**src/rtl/quantum_scheduler_pkg.sv**
```systemverilog
// rtl/quantum_scheduler_pkg.sv - shared state encodings and defaults for the quantum scheduler
package quantum_scheduler_pkg;

    localparam logic [2:0] S_IDLE   = 3'd0;
    localparam logic [2:0] S_SELECT = 3'd1;
    localparam logic [2:0] S_LOAD   = 3'd2;
    localparam logic [2:0] S_LAUNCH = 3'd3;
    localparam logic [2:0] S_RUN    = 3'd4;

    localparam int NPROC_DEFAULT    = 4;
    localparam int PC_W_DEFAULT     = 32;
    localparam int SO_LIMIT_DEFAULT = 616;

endpackage

```
**src/rtl/quantum_scheduler_proc_table.sv**
```systemverilog
// rtl/quantum_scheduler_proc_table.sv - per-slot saved PC and valid storage, single arbitrated write port
module quantum_scheduler_proc_table
    import quantum_scheduler_pkg::*;
#(
    parameter int NPROC = NPROC_DEFAULT,
    parameter int PC_W  = PC_W_DEFAULT,
    parameter int IDX_W = $clog2(NPROC)
) (
    input  logic             clk,
    input  logic             reset,
    input  logic             save_en,
    input  logic             clr_en,
    input  logic [IDX_W-1:0] run_idx,
    input  logic [PC_W-1:0]  save_pc,
    input  logic             reg_en,
    input  logic [IDX_W-1:0] reg_idx,
    input  logic [PC_W-1:0]  reg_pc,
    input  logic [IDX_W-1:0] rd_idx,
    output logic [PC_W-1:0]  rd_pc,
    output logic [NPROC-1:0] valid
);

    logic [PC_W-1:0] saved_pc [NPROC];

    // Running-slot updates (save or clear) own the port; registration only gets it when they are idle.
    always_ff @(posedge clk) begin
        if (save_en) begin
            saved_pc[run_idx] <= save_pc;
        end else if (reg_en && !clr_en) begin
            saved_pc[reg_idx] <= reg_pc;
        end
    end

    // Valid bits follow the same arbitration; a clear never touches the stored PC.
    always_ff @(posedge clk) begin
        if (reset) begin
            valid <= '0;
        end else if (save_en) begin
            valid[run_idx] <= 1'b1;
        end else if (clr_en) begin
            valid[run_idx] <= 1'b0;
        end else if (reg_en) begin
            valid[reg_idx] <= 1'b1;
        end
    end

    assign rd_pc = saved_pc[rd_idx];

endmodule

```
**src/rtl/quantum_scheduler.sv**
```systemverilog
// rtl/quantum_scheduler.sv - round-robin process dispatcher that programs the PC quantum and jump target
module quantum_scheduler
    import quantum_scheduler_pkg::*;
#(
    parameter int NPROC    = NPROC_DEFAULT,
    parameter int PC_W     = PC_W_DEFAULT,
    parameter int SO_LIMIT = SO_LIMIT_DEFAULT
) (
    input  logic                     clk,
    input  logic                     reset,
    input  logic                     preempt,
    input  logic [PC_W-1:0]          preempt_pc,
    input  logic                     proc_done,
    input  logic                     so_dispatch,
    input  logic [PC_W-1:0]          so_qtm,
    input  logic                     reg_we,
    input  logic [$clog2(NPROC)-1:0] reg_idx,
    input  logic [PC_W-1:0]          reg_base,
    output logic [PC_W-1:0]          pcin,
    output logic                     jump,
    output logic [PC_W-1:0]          qtm,
    output logic                     flagQtm,
    output logic [$clog2(NPROC)-1:0] cur_proc,
    output logic                     busy,
    output logic                     no_ready
);

    localparam int IDX_W = $clog2(NPROC);
    localparam logic [PC_W-1:0] LIMIT = PC_W'(SO_LIMIT);

    logic [2:0]       state;
    logic [2:0]       state_nxt;
    logic [PC_W-1:0]  qtm_cap;
    logic [NPROC-1:0] valid_vec;
    logic [PC_W-1:0]  rd_pc;
    logic             hit;
    logic [IDX_W-1:0] hit_idx;
    logic [IDX_W-1:0] cand;
    logic             save_en;
    logic             clr_en;
    logic             reg_ok;

    // Round-robin pick: walk offsets from far to near so the nearest valid slot after cur_proc wins;
    // offset NPROC wraps to cur_proc itself, making it the last choice.
    always_comb begin
        hit     = 1'b0;
        hit_idx = cur_proc;
        cand    = cur_proc;
        for (int i = NPROC; i >= 1; i--) begin
            cand = cur_proc + IDX_W'(i);
            if (valid_vec[cand]) begin
                hit     = 1'b1;
                hit_idx = cand;
            end
        end
    end

    // Next-state decode; preempt/proc_done only matter while a process runs.
    always_comb begin
        state_nxt = state;
        case (state)
            S_IDLE:   if (so_dispatch) state_nxt = S_SELECT;
            S_SELECT: state_nxt = hit ? S_LOAD : S_IDLE;
            S_LOAD:   state_nxt = S_LAUNCH;
            S_LAUNCH: state_nxt = S_RUN;
            S_RUN:    if (proc_done || preempt) state_nxt = S_IDLE;
            default:  state_nxt = S_IDLE;
        endcase
    end

    // Context bookkeeping: proc_done beats preempt, and a preempt PC inside the OS image is treated as corrupt.
    always_comb begin
        save_en = (state == S_RUN) && preempt && !proc_done && (preempt_pc >= LIMIT);
        clr_en  = (state == S_RUN) && (proc_done || (preempt && (preempt_pc < LIMIT)));
        reg_ok  = reg_we && (reg_base >= LIMIT) && !((reg_idx == cur_proc) && (state != S_IDLE));
    end

    quantum_scheduler_proc_table #(
        .NPROC (NPROC),
        .PC_W  (PC_W),
        .IDX_W (IDX_W)
    ) u_table (
        .clk     (clk),
        .reset   (reset),
        .save_en (save_en),
        .clr_en  (clr_en),
        .run_idx (cur_proc),
        .save_pc (preempt_pc),
        .reg_en  (reg_ok),
        .reg_idx (reg_idx),
        .reg_pc  (reg_base),
        .rd_idx  (cur_proc),
        .rd_pc   (rd_pc),
        .valid   (valid_vec)
    );

    // State and registered outputs; pulses come from the state being left, values hold after the pulse.
    always_ff @(posedge clk) begin
        if (reset) begin
            state    <= S_IDLE;
            cur_proc <= '1;
            qtm_cap  <= '0;
            qtm      <= '0;
            pcin     <= '0;
            flagQtm  <= 1'b0;
            jump     <= 1'b0;
            no_ready <= 1'b0;
            busy     <= 1'b0;
        end else begin
            state    <= state_nxt;
            busy     <= (state_nxt != S_IDLE);
            flagQtm  <= (state == S_LOAD);
            jump     <= (state == S_LAUNCH);
            no_ready <= (state == S_SELECT) && !hit;
            if ((state == S_IDLE) && so_dispatch) qtm_cap  <= so_qtm;
            if ((state == S_SELECT) && hit)       cur_proc <= hit_idx;
            if (state == S_LOAD)                  qtm      <= qtm_cap;
            if (state == S_LAUNCH)                pcin     <= rd_pc;
        end
    end

endmodule
```
**config.mk**
```make
export PLATFORM = asap7
export DESIGN_NAME = quantum_scheduler
export DESIGN_NICKNAME = d
export VERILOG_FILES = /design/src/rtl/quantum_scheduler_pkg.sv /design/src/rtl/quantum_scheduler_proc_table.sv /design/src/rtl/quantum_scheduler.sv
export SDC_FILE = /design/constraint.sdc
export NUM_CORES = 1
export LEC_CHECK = 0
export BUFFER_PORTS_ARGS = -buffer_cell BUFx4_ASAP7_75t_R
export CAP_MARGIN = 20
export CORE_UTILIZATION = 52
export CORNER = TC
export DETAILED_ROUTE_END_ITERATION = 8
export HOLD_SLACK_MARGIN = 15.0
export PLACE_DENSITY = 0.86
export SLEW_MARGIN = 0
export SYNTH_ARGS = -nofsm -noshare
export SYNTH_HDL_FRONTEND = slang
export SYNTH_SLANG_ARGS = --single-unit
```
**constraint.sdc**
```tcl
# times in ps, capacitances in fF
create_clock -name clk -period 260 [get_ports clk]
set_input_delay 39 -clock clk [delete_from_list [all_inputs] [get_ports clk]]
set_output_delay 39 -clock clk [all_outputs]
set_load 2 [all_outputs]
```
==> results.md, run 1 <==
* Vias at 14110
* ANT cells at 0
* Setup Slack @ Placement at -65.7 ps
* Worst path max stage delay at 74 ps
* Cell taking the most area after synthesis: DFFHQNx1
* PD cells at 16100 mW/mm²
* Synth Area per Inst at 0.131 µm²
* CTS tree: done
* Area Overhead vs Synth at 36.1%
* Hold Path Origin: reg_base[3]
* Cell count after synthesis at 1219
* Die Ht at 19.5 µm
* Vias in the first global route at 12625
* Post-synth cell types at 32
* Crit Path Max Fanout at 9
* Port Buffers at 173
* 1st-pass router iterations at 4
* Rows at 64
* Top delay family on crit path: compound AO/OA/AOI/OAI gates
* Violated checks: negative setup slack
* Worst hold slack at 21.3 ps
* Worst setup path class: reg2reg
* Total global-route track usage at 0.134
* Total CTS buffers at 28
* Tmin final at 305 ps
* CP max stage cell: DFFHQNx3
* Hold Path Stages at 5
* Status: finished, violations left
* Final setup viols at 179
* Reg2Reg Depth at 7
* Top cells by area, synth: DFFHQNx1 (43%), OA211x2 (12%), AO22x1 (11%)
* Ratio of final minimum period to clock period at 1.17
* Core area at 301 µm²
* Max-cap viol count at 0
* Maximum clock insertion buffer count at 3
* Slew @ Worst Pin at 68.5 ps
* Largest net degree at the start of global routing at 47
* Setup WS post-layout at -44.9 ps
* Final clock skew at 7.90 ps
* IO Count at 174
* Worst setup SP type: flop
* Cell chain of the critical path: XNOR2x2, OA31x2, AND2x4, AND4x2, BUFx4f, AO22x1, AO21x2
* CP Buf/Inv Count at 1
* Reg2Reg Setup Slack at -45 ps
* Max frequency at 3280 MHz
* CTS root buf: BUFx4
* Share of cells above drive strength 1 at 0.535
* Post-detailed-routing wire length at 4720 µm
* Hold EP: u_table.saved_pc[1][3]
* Worst-skew pair later-pin latency at 101 ps
* Critical Path Sink Type: flop
* Number of synthesis warnings at 1
* Fin nets at 1788
* Die area at 380 µm²
* Post-route ant nets at 0
* Chip Width at 19.5 µm
* Final RePlAce weighted congestion at 0.589
* Final Hold Viols at 0
* Cell Area, Synth at 159 µm²
* Seq/Total Area, Yosys at 0.434
* R2R Path End: u_table.saved_pc[2][16]
* Data required time of the worst path at 346 ps
* Filler instances at 1107
* DR vias/cell at 7.69
* Clock transition at path regs at 18 ps
* Initial Util at 0.529
* DR iter-0 viols at 391
* HPWL after DPL at 2620 µm
* Seq cells post-synth at 237
* Worst Hold Class: in2reg
* Wire length per cell at 2.57 µm
* Worst VDD drop at 0.00512 V
* # DRC at 0
* First-pass GRT wire length at 6620 µm
* Final Max Slew Viols at 0
* GR Overflow Total at 0
* Leakage at 229 nW
* Post-Syn Nets at 1323
* RSZ-0062 raised after global routing: true
* Critical Path AT at 390 ps
* H-tree lvl count at 1
* R2r startpoint: cur_proc[0]
* Share of the synthesized area in the top cell type at 0.434
* Slew HR at 0.786
* CTS Sinks at 237
-- power by group --
group / total (W) / switching [W] / internal [W] / leakage (nW)
Combinational: 0.00105 / 0.000446 / 0.000608 / 166
Clock: 0.000939 / 0.000404 / 0.000535 / 10.1
Sequential: 0.00150 / 0.000103 / 0.00139 / 53.8
Total: 0.00349 / 0.000953 / 0.00254 / 229
-- cell type report --
type                            count  area (µm²)  share of cell area
Clock buffer                       51        7.55              0.0348
Sequential cell                   237        69.2               0.319
Timing Repair Buffer              529        53.1               0.245
Multi-Input combinational cell    677        73.6               0.339
Tap cell                          128        3.73              0.0172
Clock inverter                      1       0.321             0.00148
Inverter                          211        9.42              0.0434
-- stage by stage --
stage / instance area, µm² / util / instances / setup TNS (ps) / power [W]
floorplan: 160 / - / 1219 / -2950 / 0.00214
CTS: 211 / 0.699 / 1803 / -4917 / 0.00336
detailed placement: 184 / 0.610 / 1530 / -8605 / 0.00233
global placement: 184 / 0.610 / 1530 / -8424 / 0.00232
global route: 217 / 0.720 / 1834 / -6490 / 0.00356
finish: 217 / 0.720 / 1834 / -5853 / 0.00349
-- registers in the layout, summed over array words and instances (netlist names) --
| signal | count |
|---|---|
| qtm_cap | 32 |
| flagQtm | 1 |
| u_table.valid | 4 |
| state | 3 |
| cur_proc | 2 |
| no_ready | 1 |
| jump | 1 |
| qtm | 32 |
| pcin | 32 |
| busy | 1 |
| u_table.saved_pc | 128 |
-- synth_stat cells (all sizes together) --
| cell | instances |
|---|---|
| DFFHQN | 237 |
| INV | 211 |
| OA211 | 166 |
| AO21 | 138 |
| NAND2 | 132 |
| AO22 | 128 |
| BUF | 94 |
| OR3 | 41 |
| AND3 | 11 |
| NOR2 | 11 |
| OR4 | 9 |
| OA21 | 8 |
| AND2 | 7 |
| AND4 | 5 |
| AOI21 | 5 |
| OR5 | 4 |
| XNOR2 | 3 |
| AND5 | 2 |
| AO221 | 2 |
| OAI21 | 2 |
| AO33 | 1 |
| OA31 | 1 |
| OR2 | 1 |
-- worst register-to-register path: cells and delay by family (launching register included) --
kind,cells,stage delay [ps]
xor+xnor,1,35
simple gates,2,72
buf+inv,1,30
compound gates,3,79
flops,1,74
-- worst max path at each step --
stage | slack [ps] | cells past startpoint | end | start
2_1_floorplan | -27 | 7 | u_table.valid[3] | state[1]
3_3_place_gp | -65 | 8 | u_table.saved_pc[0][5] | preempt_pc[18]
3_5_place_dp | -66 | 8 | u_table.saved_pc[2][4] | preempt_pc[18]
4_1_cts | -37 | 7 | u_table.saved_pc[2][3] | cur_proc[0]
5_1_grt | -48 | 7 | u_table.saved_pc[3][15] | cur_proc[0]
6_report | -45 | 7 | u_table.saved_pc[2][16] | cur_proc[0]
-- layout by cell type, fill, tap and decap left out, drive strengths merged --
cell type	synthesis	final
OA31	1	1
AND4	5	5
OA211	166	166
OR5	4	4
AND2	7	7
AO33	1	1
AO221	2	2
NAND2	132	132
BUF	94	580
OR4	9	9
NOR2	11	11
DFFHQN	237	237
AND3	11	11
OAI21	2	2
INV	211	211
AOI21	5	5
AO22	128	128
OR3	41	41
XNOR2	3	3
OA21	8	8
AND5	2	2
CKINVDC	0	1
AO21	138	138
OR2	1	1
-- cell families after synthesis --
family,count (synthesis),share of synthesized area
simple gates,223,0.127
compound gates,451,0.328
flops,237,0.434
buf+inv,305,0.108
xor+xnor,3,0.00302
-- layer usage --
layer	vias up	routed length [µm]	GRT usage	share of wire
M6	4	2	0	0.00042
M5	8	179	0.0318	0.038
M3	1322	2350	0.285	0.50
M1	5153	-	-	-
M4	184	755	0.0354	0.16
M2	7439	1430	0.295	0.30
M7	-	5	0	0.0011
-- repair_timing --
action                                  CTS  global route
endpoints found under the hold margin   170             0
gates cloned                             11            15
hold buffers                            205             0
endpoints found under the setup margin  166           209
pin swaps                                 4            39
setup buffers                             5            19
gates resized for setup                  60            79
(Power assumes the default switching activity.)
==> run 2: changes to the inputs <==
Settings changed: CORE_ASPECT_RATIO set to 1.2.
==> results.md, run 2 (synthesis results as in run 1) <==
* Max frequency at 3310 MHz
* Hold Path Stages at 5
* RSZ-0062 raised after global routing: true
* Worst setup SP type: flop
* Rows at 70
* CTS Sinks at 237
* Share of cells above drive strength 1 at 0.547
* Slew @ Worst Pin at 78.5 ps
* Reg2Reg Setup Slack at -42 ps
* ANT cells at 0
* R2r startpoint: cur_proc[0]
* Critical Path Sink Type: flop
* Most frequent cells in the layout: DFFHQNx1 (235), INVx1 (208), BUFx2 (202)
* Register area at 69.2 µm²
* Fin cells at 1839
* Vias at 14005
* Vias in the first global route at 12651
* Data required time of the worst path at 346 ps
* Largest net degree at the start of global routing at 41
* Violated checks: negative setup slack
* Maximum clock insertion buffer count at 3
* Dpl cells at 1558
* DR vias/cell at 7.62
* Die area at 381 µm²
* Multi-input logic area at 73.8 µm²
* Final Hold Viols at 0
* Post-detailed-routing wire length at 4590 µm
* Most common cell after layout, fill and taps aside: DFFHQNx1
* HPWL after DPL at 2670 µm
* Chip Width at 18.0 µm
* DR iter-0 viols at 271
* Tmin final at 302 ps
* CTS root buf: BUFx4
* Worst-skew pair later-pin latency at 102 ps
* Worst setup path class: reg2reg
* Status: finished, violations left
* Total Power at 0.00340 W
* Hold EP: u_table.saved_pc[3][0]
* Total global-route track usage at 0.132
* Hold Path Origin: preempt_pc[0]
* Initial Util at 0.529
* Setup WS post-layout at -42.2 ps
* Clock transition at path regs at 17 ps
* 1st-pass router iterations at 4
* Filler instances at 1175
* First-pass GRT wire length at 6550 µm
* Worst Hold Class: in2reg
* Fin Setup TNS at -5427 ps
* Crit Path Max Fanout at 9
* Slew HR at 0.755
* Worst VDD drop at 0.00814 V
* Core area at 301 µm²
* R2R Path End: u_table.saved_pc[2][26]
* Die Ht at 21.2 µm
* Max FFs per register at 128
* Final RePlAce weighted congestion at 0.590
* Wl on M2 at 1390 µm
* Critical Path AT at 388 ps
* Wire length per cell at 2.50 µm
* Final clock skew at 8.17 ps
* WL M3 at 2340 µm
* Port Buffers at 173
* Top reg by flops: u_table.saved_pc
* Total CTS buffers at 27
* Final Max Slew Viols at 0
* GR Overflow Total at 0
* Final setup viols at 182
* Reg2Reg Depth at 7
* Ratio of final minimum period to clock period at 1.16
* WL M4 at 682 µm
* Fin nets at 1784
* # DRC at 0
* H-tree lvl count at 1
* IO Count at 174
* Leakage at 227 nW
* Post-route ant nets at 0
* Area Overhead vs Synth at 35.3%
* Max-cap viol count at 0
* CTS tree: done
* PD cells at 15700 mW/mm²
-- run 2: cell count changes in the layout (fill, tap and decap cells not counted), sizes merged --
cell / previous run / this run
INV: 211 / 212
BUF: 580 / 573
CKINVDC: 1 / 0
-- run 2: worst max path at each step --
stage,from,endpoint,cells after the start
after floorplan,state[1],u_table.valid[3],7
after global placement,reg_base[27],u_table.saved_pc[3][7],8
after detailed placement,reg_base[27],u_table.saved_pc[2][12],8
after CTS,cur_proc[0],cur_proc[0],5
after global routing,cur_proc[0],cur_proc[0],5
final,cur_proc[0],u_table.saved_pc[2][26],7
-- run 2: through the flow --
step | utilization | instance area, µm² | setup WS [ps] | hold slack (ps)
CTS | 0.700 | 211 | -36.2 | 17.0
global route | 0.716 | 216 | -45.7 | 15.8
floorplan | - | 160 | -26.8 | 58.4
global placement | 0.616 | 186 | -64.7 | 64.7
detailed placement | 0.616 | 186 | -68.5 | 64.7
finish | 0.716 | 216 | -42.2 | 21.2
-- run 2: worst max-delay path: stages, from the launching register on --
cell      delay, ps
DFFHQNx3         73
XNOR2x2          34
OA31x2           30
AND2x4           22
AND4x2           54
BUFx6f           29
AO22x2           25
AO21x2           18
-- run 2: per-layer routing --
| metal | up-vias | global-route usage | share of wire |
|---|---|---|---|
| M1 | 5142 | - | - |
| M5 | 2 | 0.0385 | 0.039 |
| M2 | 7423 | 0.280 | 0.30 |
| M3 | 1243 | 0.289 | 0.51 |
| M7 | - | 0 | 0 |
| M4 | 195 | 0.0328 | 0.15 |
| M6 | 0 | 0 | 0 |
-- run 2: power by group --
| group | total [W] | internal [W] | switching (W) |
|---|---|---|---|
| clock | 0.000868 | 0.000479 | 0.000389 |
| sequential | 0.00149 | 0.00139 | 0.000103 |
| combinational | 0.00103 | 0.000595 | 0.000438 |
| total | 0.00340 | 0.00247 | 0.000930 |
-- run 2: timing repair --
item                                    4_1_cts  5_1_grt
pin swaps                                     9       32
cloned                                        6       14
endpoints found under the setup margin      169      196
resized for setup                            75       80
setup buffers                                15       11
hold buffers                                191        0
hold endpoints to repair                    169        0
-- run 2: cell type report --
type / instances / area share
clock inverter: 1 / 0.000338
inverter: 211 / 0.0435
timing repair buffer: 526 / 0.243
sequential: 237 / 0.321
clock buffer: 47 / 0.0315
tap: 140 / 0.0189
multi-input combinational: 677 / 0.342
==> run 3: changes to the inputs <==
Settings changed: CELL_PAD_IN_SITES_DETAIL_PLACEMENT set to 1, CELL_PAD_IN_SITES_GLOBAL_PLACEMENT set to 1, CORE_UTILIZATION 52 to 41, PLACE_DENSITY 0.86 to 0.85.
==> results.md, run 3 (synthesis results as in run 1) <==
* Status: finished, violations left
* Violated checks: negative setup slack
* Setup WS post-layout at -50.0 ps
* IO Count at 174
* CP Buf/Inv Count at 1
* Ratio of final minimum period to clock period at 1.19
* Chip Width at 20.0 µm
* CP max stage cell: DFFHQNx1
* Vias at 13152
* Worst-skew pair later-pin latency at 82 ps
* Total CTS buffers at 14
* Final core occ at 0.538
* Reg2Reg Setup Slack at -50 ps
* Final setup viols at 176
* DP Area at 186 µm²
* Initial Util at 0.417
* Worst setup SP type: flop
* Dpl cells at 1573
* Die Ht at 23.6 µm
* Top reg by flops: u_table.saved_pc
* Critical Path AT at 386 ps
* Post-route ant nets at 0
* Final RePlAce weighted congestion at 0.565
* Tmin final at 310 ps
* # DRC at 0
* Top delay family on crit path: simple AND/OR/NAND/NOR gates
* Fin cells at 1726
* Reg2Reg Depth at 7
* Hold Path Stages at 4
* Rows at 79
* Max-cap viol count at 0
* Fin nets at 1664
* Data required time of the worst path at 336 ps
* Worst setup path class: reg2reg
* CTS Sinks at 237
* Most common cell after layout, fill and taps aside: DFFHQNx1
* CTS root buf: BUFx8
* R2r startpoint: state[2]
* Final Hold Viols at 0
* H-tree lvl count at 1
* Slew @ Worst Pin at 89.3 ps
* 1st-pass router iterations at 4
* Area Overhead vs Synth at 29.2%
* Maximum clock insertion buffer count at 3
* Wire length per cell at 2.72 µm
* GR Overflow Total at 0
* Max frequency at 3230 MHz
* Share of cells above drive strength 1 at 0.497
* Total global-route track usage at 0.114
* First-pass GRT wire length at 6890 µm
* Final clock skew at 7.96 ps
* Crit path launch: state[2]
* Hold EP: u_table.saved_pc[3][26]
* Most frequent cells in the layout: DFFHQNx1 (235), INVx1 (206), BUFx4 (171)
* Final Max Slew Viols at 0
* Worst path max stage delay at 69 ps
* Post-detailed-routing wire length at 4690 µm
* Max FFs per register at 128
* Slew HR at 0.721
* DR iter-0 viols at 212
* Cell chain of the critical path: AND3x1, OA31x2, AND2x4, AND4x2, NOR2x2, BUFx6f, AO21x2
* Vias in the first global route at 12238
* PD cells at 16000 mW/mm²
* CTS tree: done
* Worst VDD drop at 0.00638 V
* Hold Path Origin: preempt_pc[26]
* DR vias/cell at 7.62
* Worst Hold Class: in2reg
* ANT cells at 0
* Final instance area at 206 µm²
* Largest net degree at the start of global routing at 48
* Die area at 472 µm²
* HPWL after DPL at 2990 µm
* Fin Setup TNS at -6124 ps
* Port Buffers at 173
* Core area at 382 µm²
* Leakage at 215 nW
* R2R Path End: u_table.saved_pc[2][11]
* Clock transition at path regs at 24 ps
* RSZ-0062 raised after global routing: true
* Filler instances at 2534
* Crit Path Max Fanout at 11
* Critical Path Sink Type: flop
==> run 3: power breakdown <==
part | total, W | internal, W | switching [W]
Combinational | 0.000922 | 0.000518 | 0.000405
Sequential | 0.00149 | 0.00139 | 0.000100
Clock | 0.000879 | 0.000497 | 0.000382
==> run 3: worst min-delay path, stage by stage <==
cell and delay, ps:
BUFx4 22, BUFx3 19, AO22x1 19, AO21x2 20
==> run 3: worst max-delay path by stage <==
stage / endpoint / cells past startpoint
final: u_table.saved_pc[2][11] / 7
after global routing: u_table.valid[3] / 8
after CTS: u_table.valid[3] / 8
after detailed placement: u_table.saved_pc[1][30] / 8
after global placement: u_table.saved_pc[1][30] / 8
after floorplan: u_table.valid[3] / 7
==> run 3: metrics by stage <==
stage	setup WS (ps)	hold WS (ps)	power, W
after floorplan	-26.8	58.4	0.00214
final	-50.0	17.8	0.00329
after global placement	-74.8	64.8	0.00233
after CTS	-39.0	15.0	0.00327
after global routing	-53.6	15.4	0.00337
after detailed placement	-74.6	65.8	0.00235
==> run 3: repair_timing <==
| item | 4_1_cts | 5_1_grt |
|---|---|---|
| gates resized for setup | 87 | 28 |
| setup buffers | 11 | 11 |
| hold endpoints to repair | 118 | 2 |
| hold buffers | 91 | 2 |
| endpoints found under the setup margin | 166 | 173 |
| gates cloned | 13 | 4 |
| pin swaps | 20 | 11 |
==> run 3: routing by layer <==
| layer | wire length (µm) | share of wire | GRT usage |
|---|---|---|---|
| M5 | 148 | 0.032 | 0.0247 |
| M6 | 0 | 0 | 0 |
| M7 | 0 | 0 | 0 |
| M4 | 494 | 0.11 | 0.0304 |
| M3 | 2420 | 0.52 | 0.250 |
| M2 | 1630 | 0.35 | 0.245 |
==> run 3: cell type report <==
cell class	count	area [µm²]	area share
clock buffer	23	6.12	0.0297
clock inverter	1	0.0729	0.000354
inverter	211	9.42	0.0457
multi-input combinational	677	73.4	0.357
sequential	237	69.2	0.336
tap	158	4.61	0.0224
timing repair buffer	419	43.1	0.209
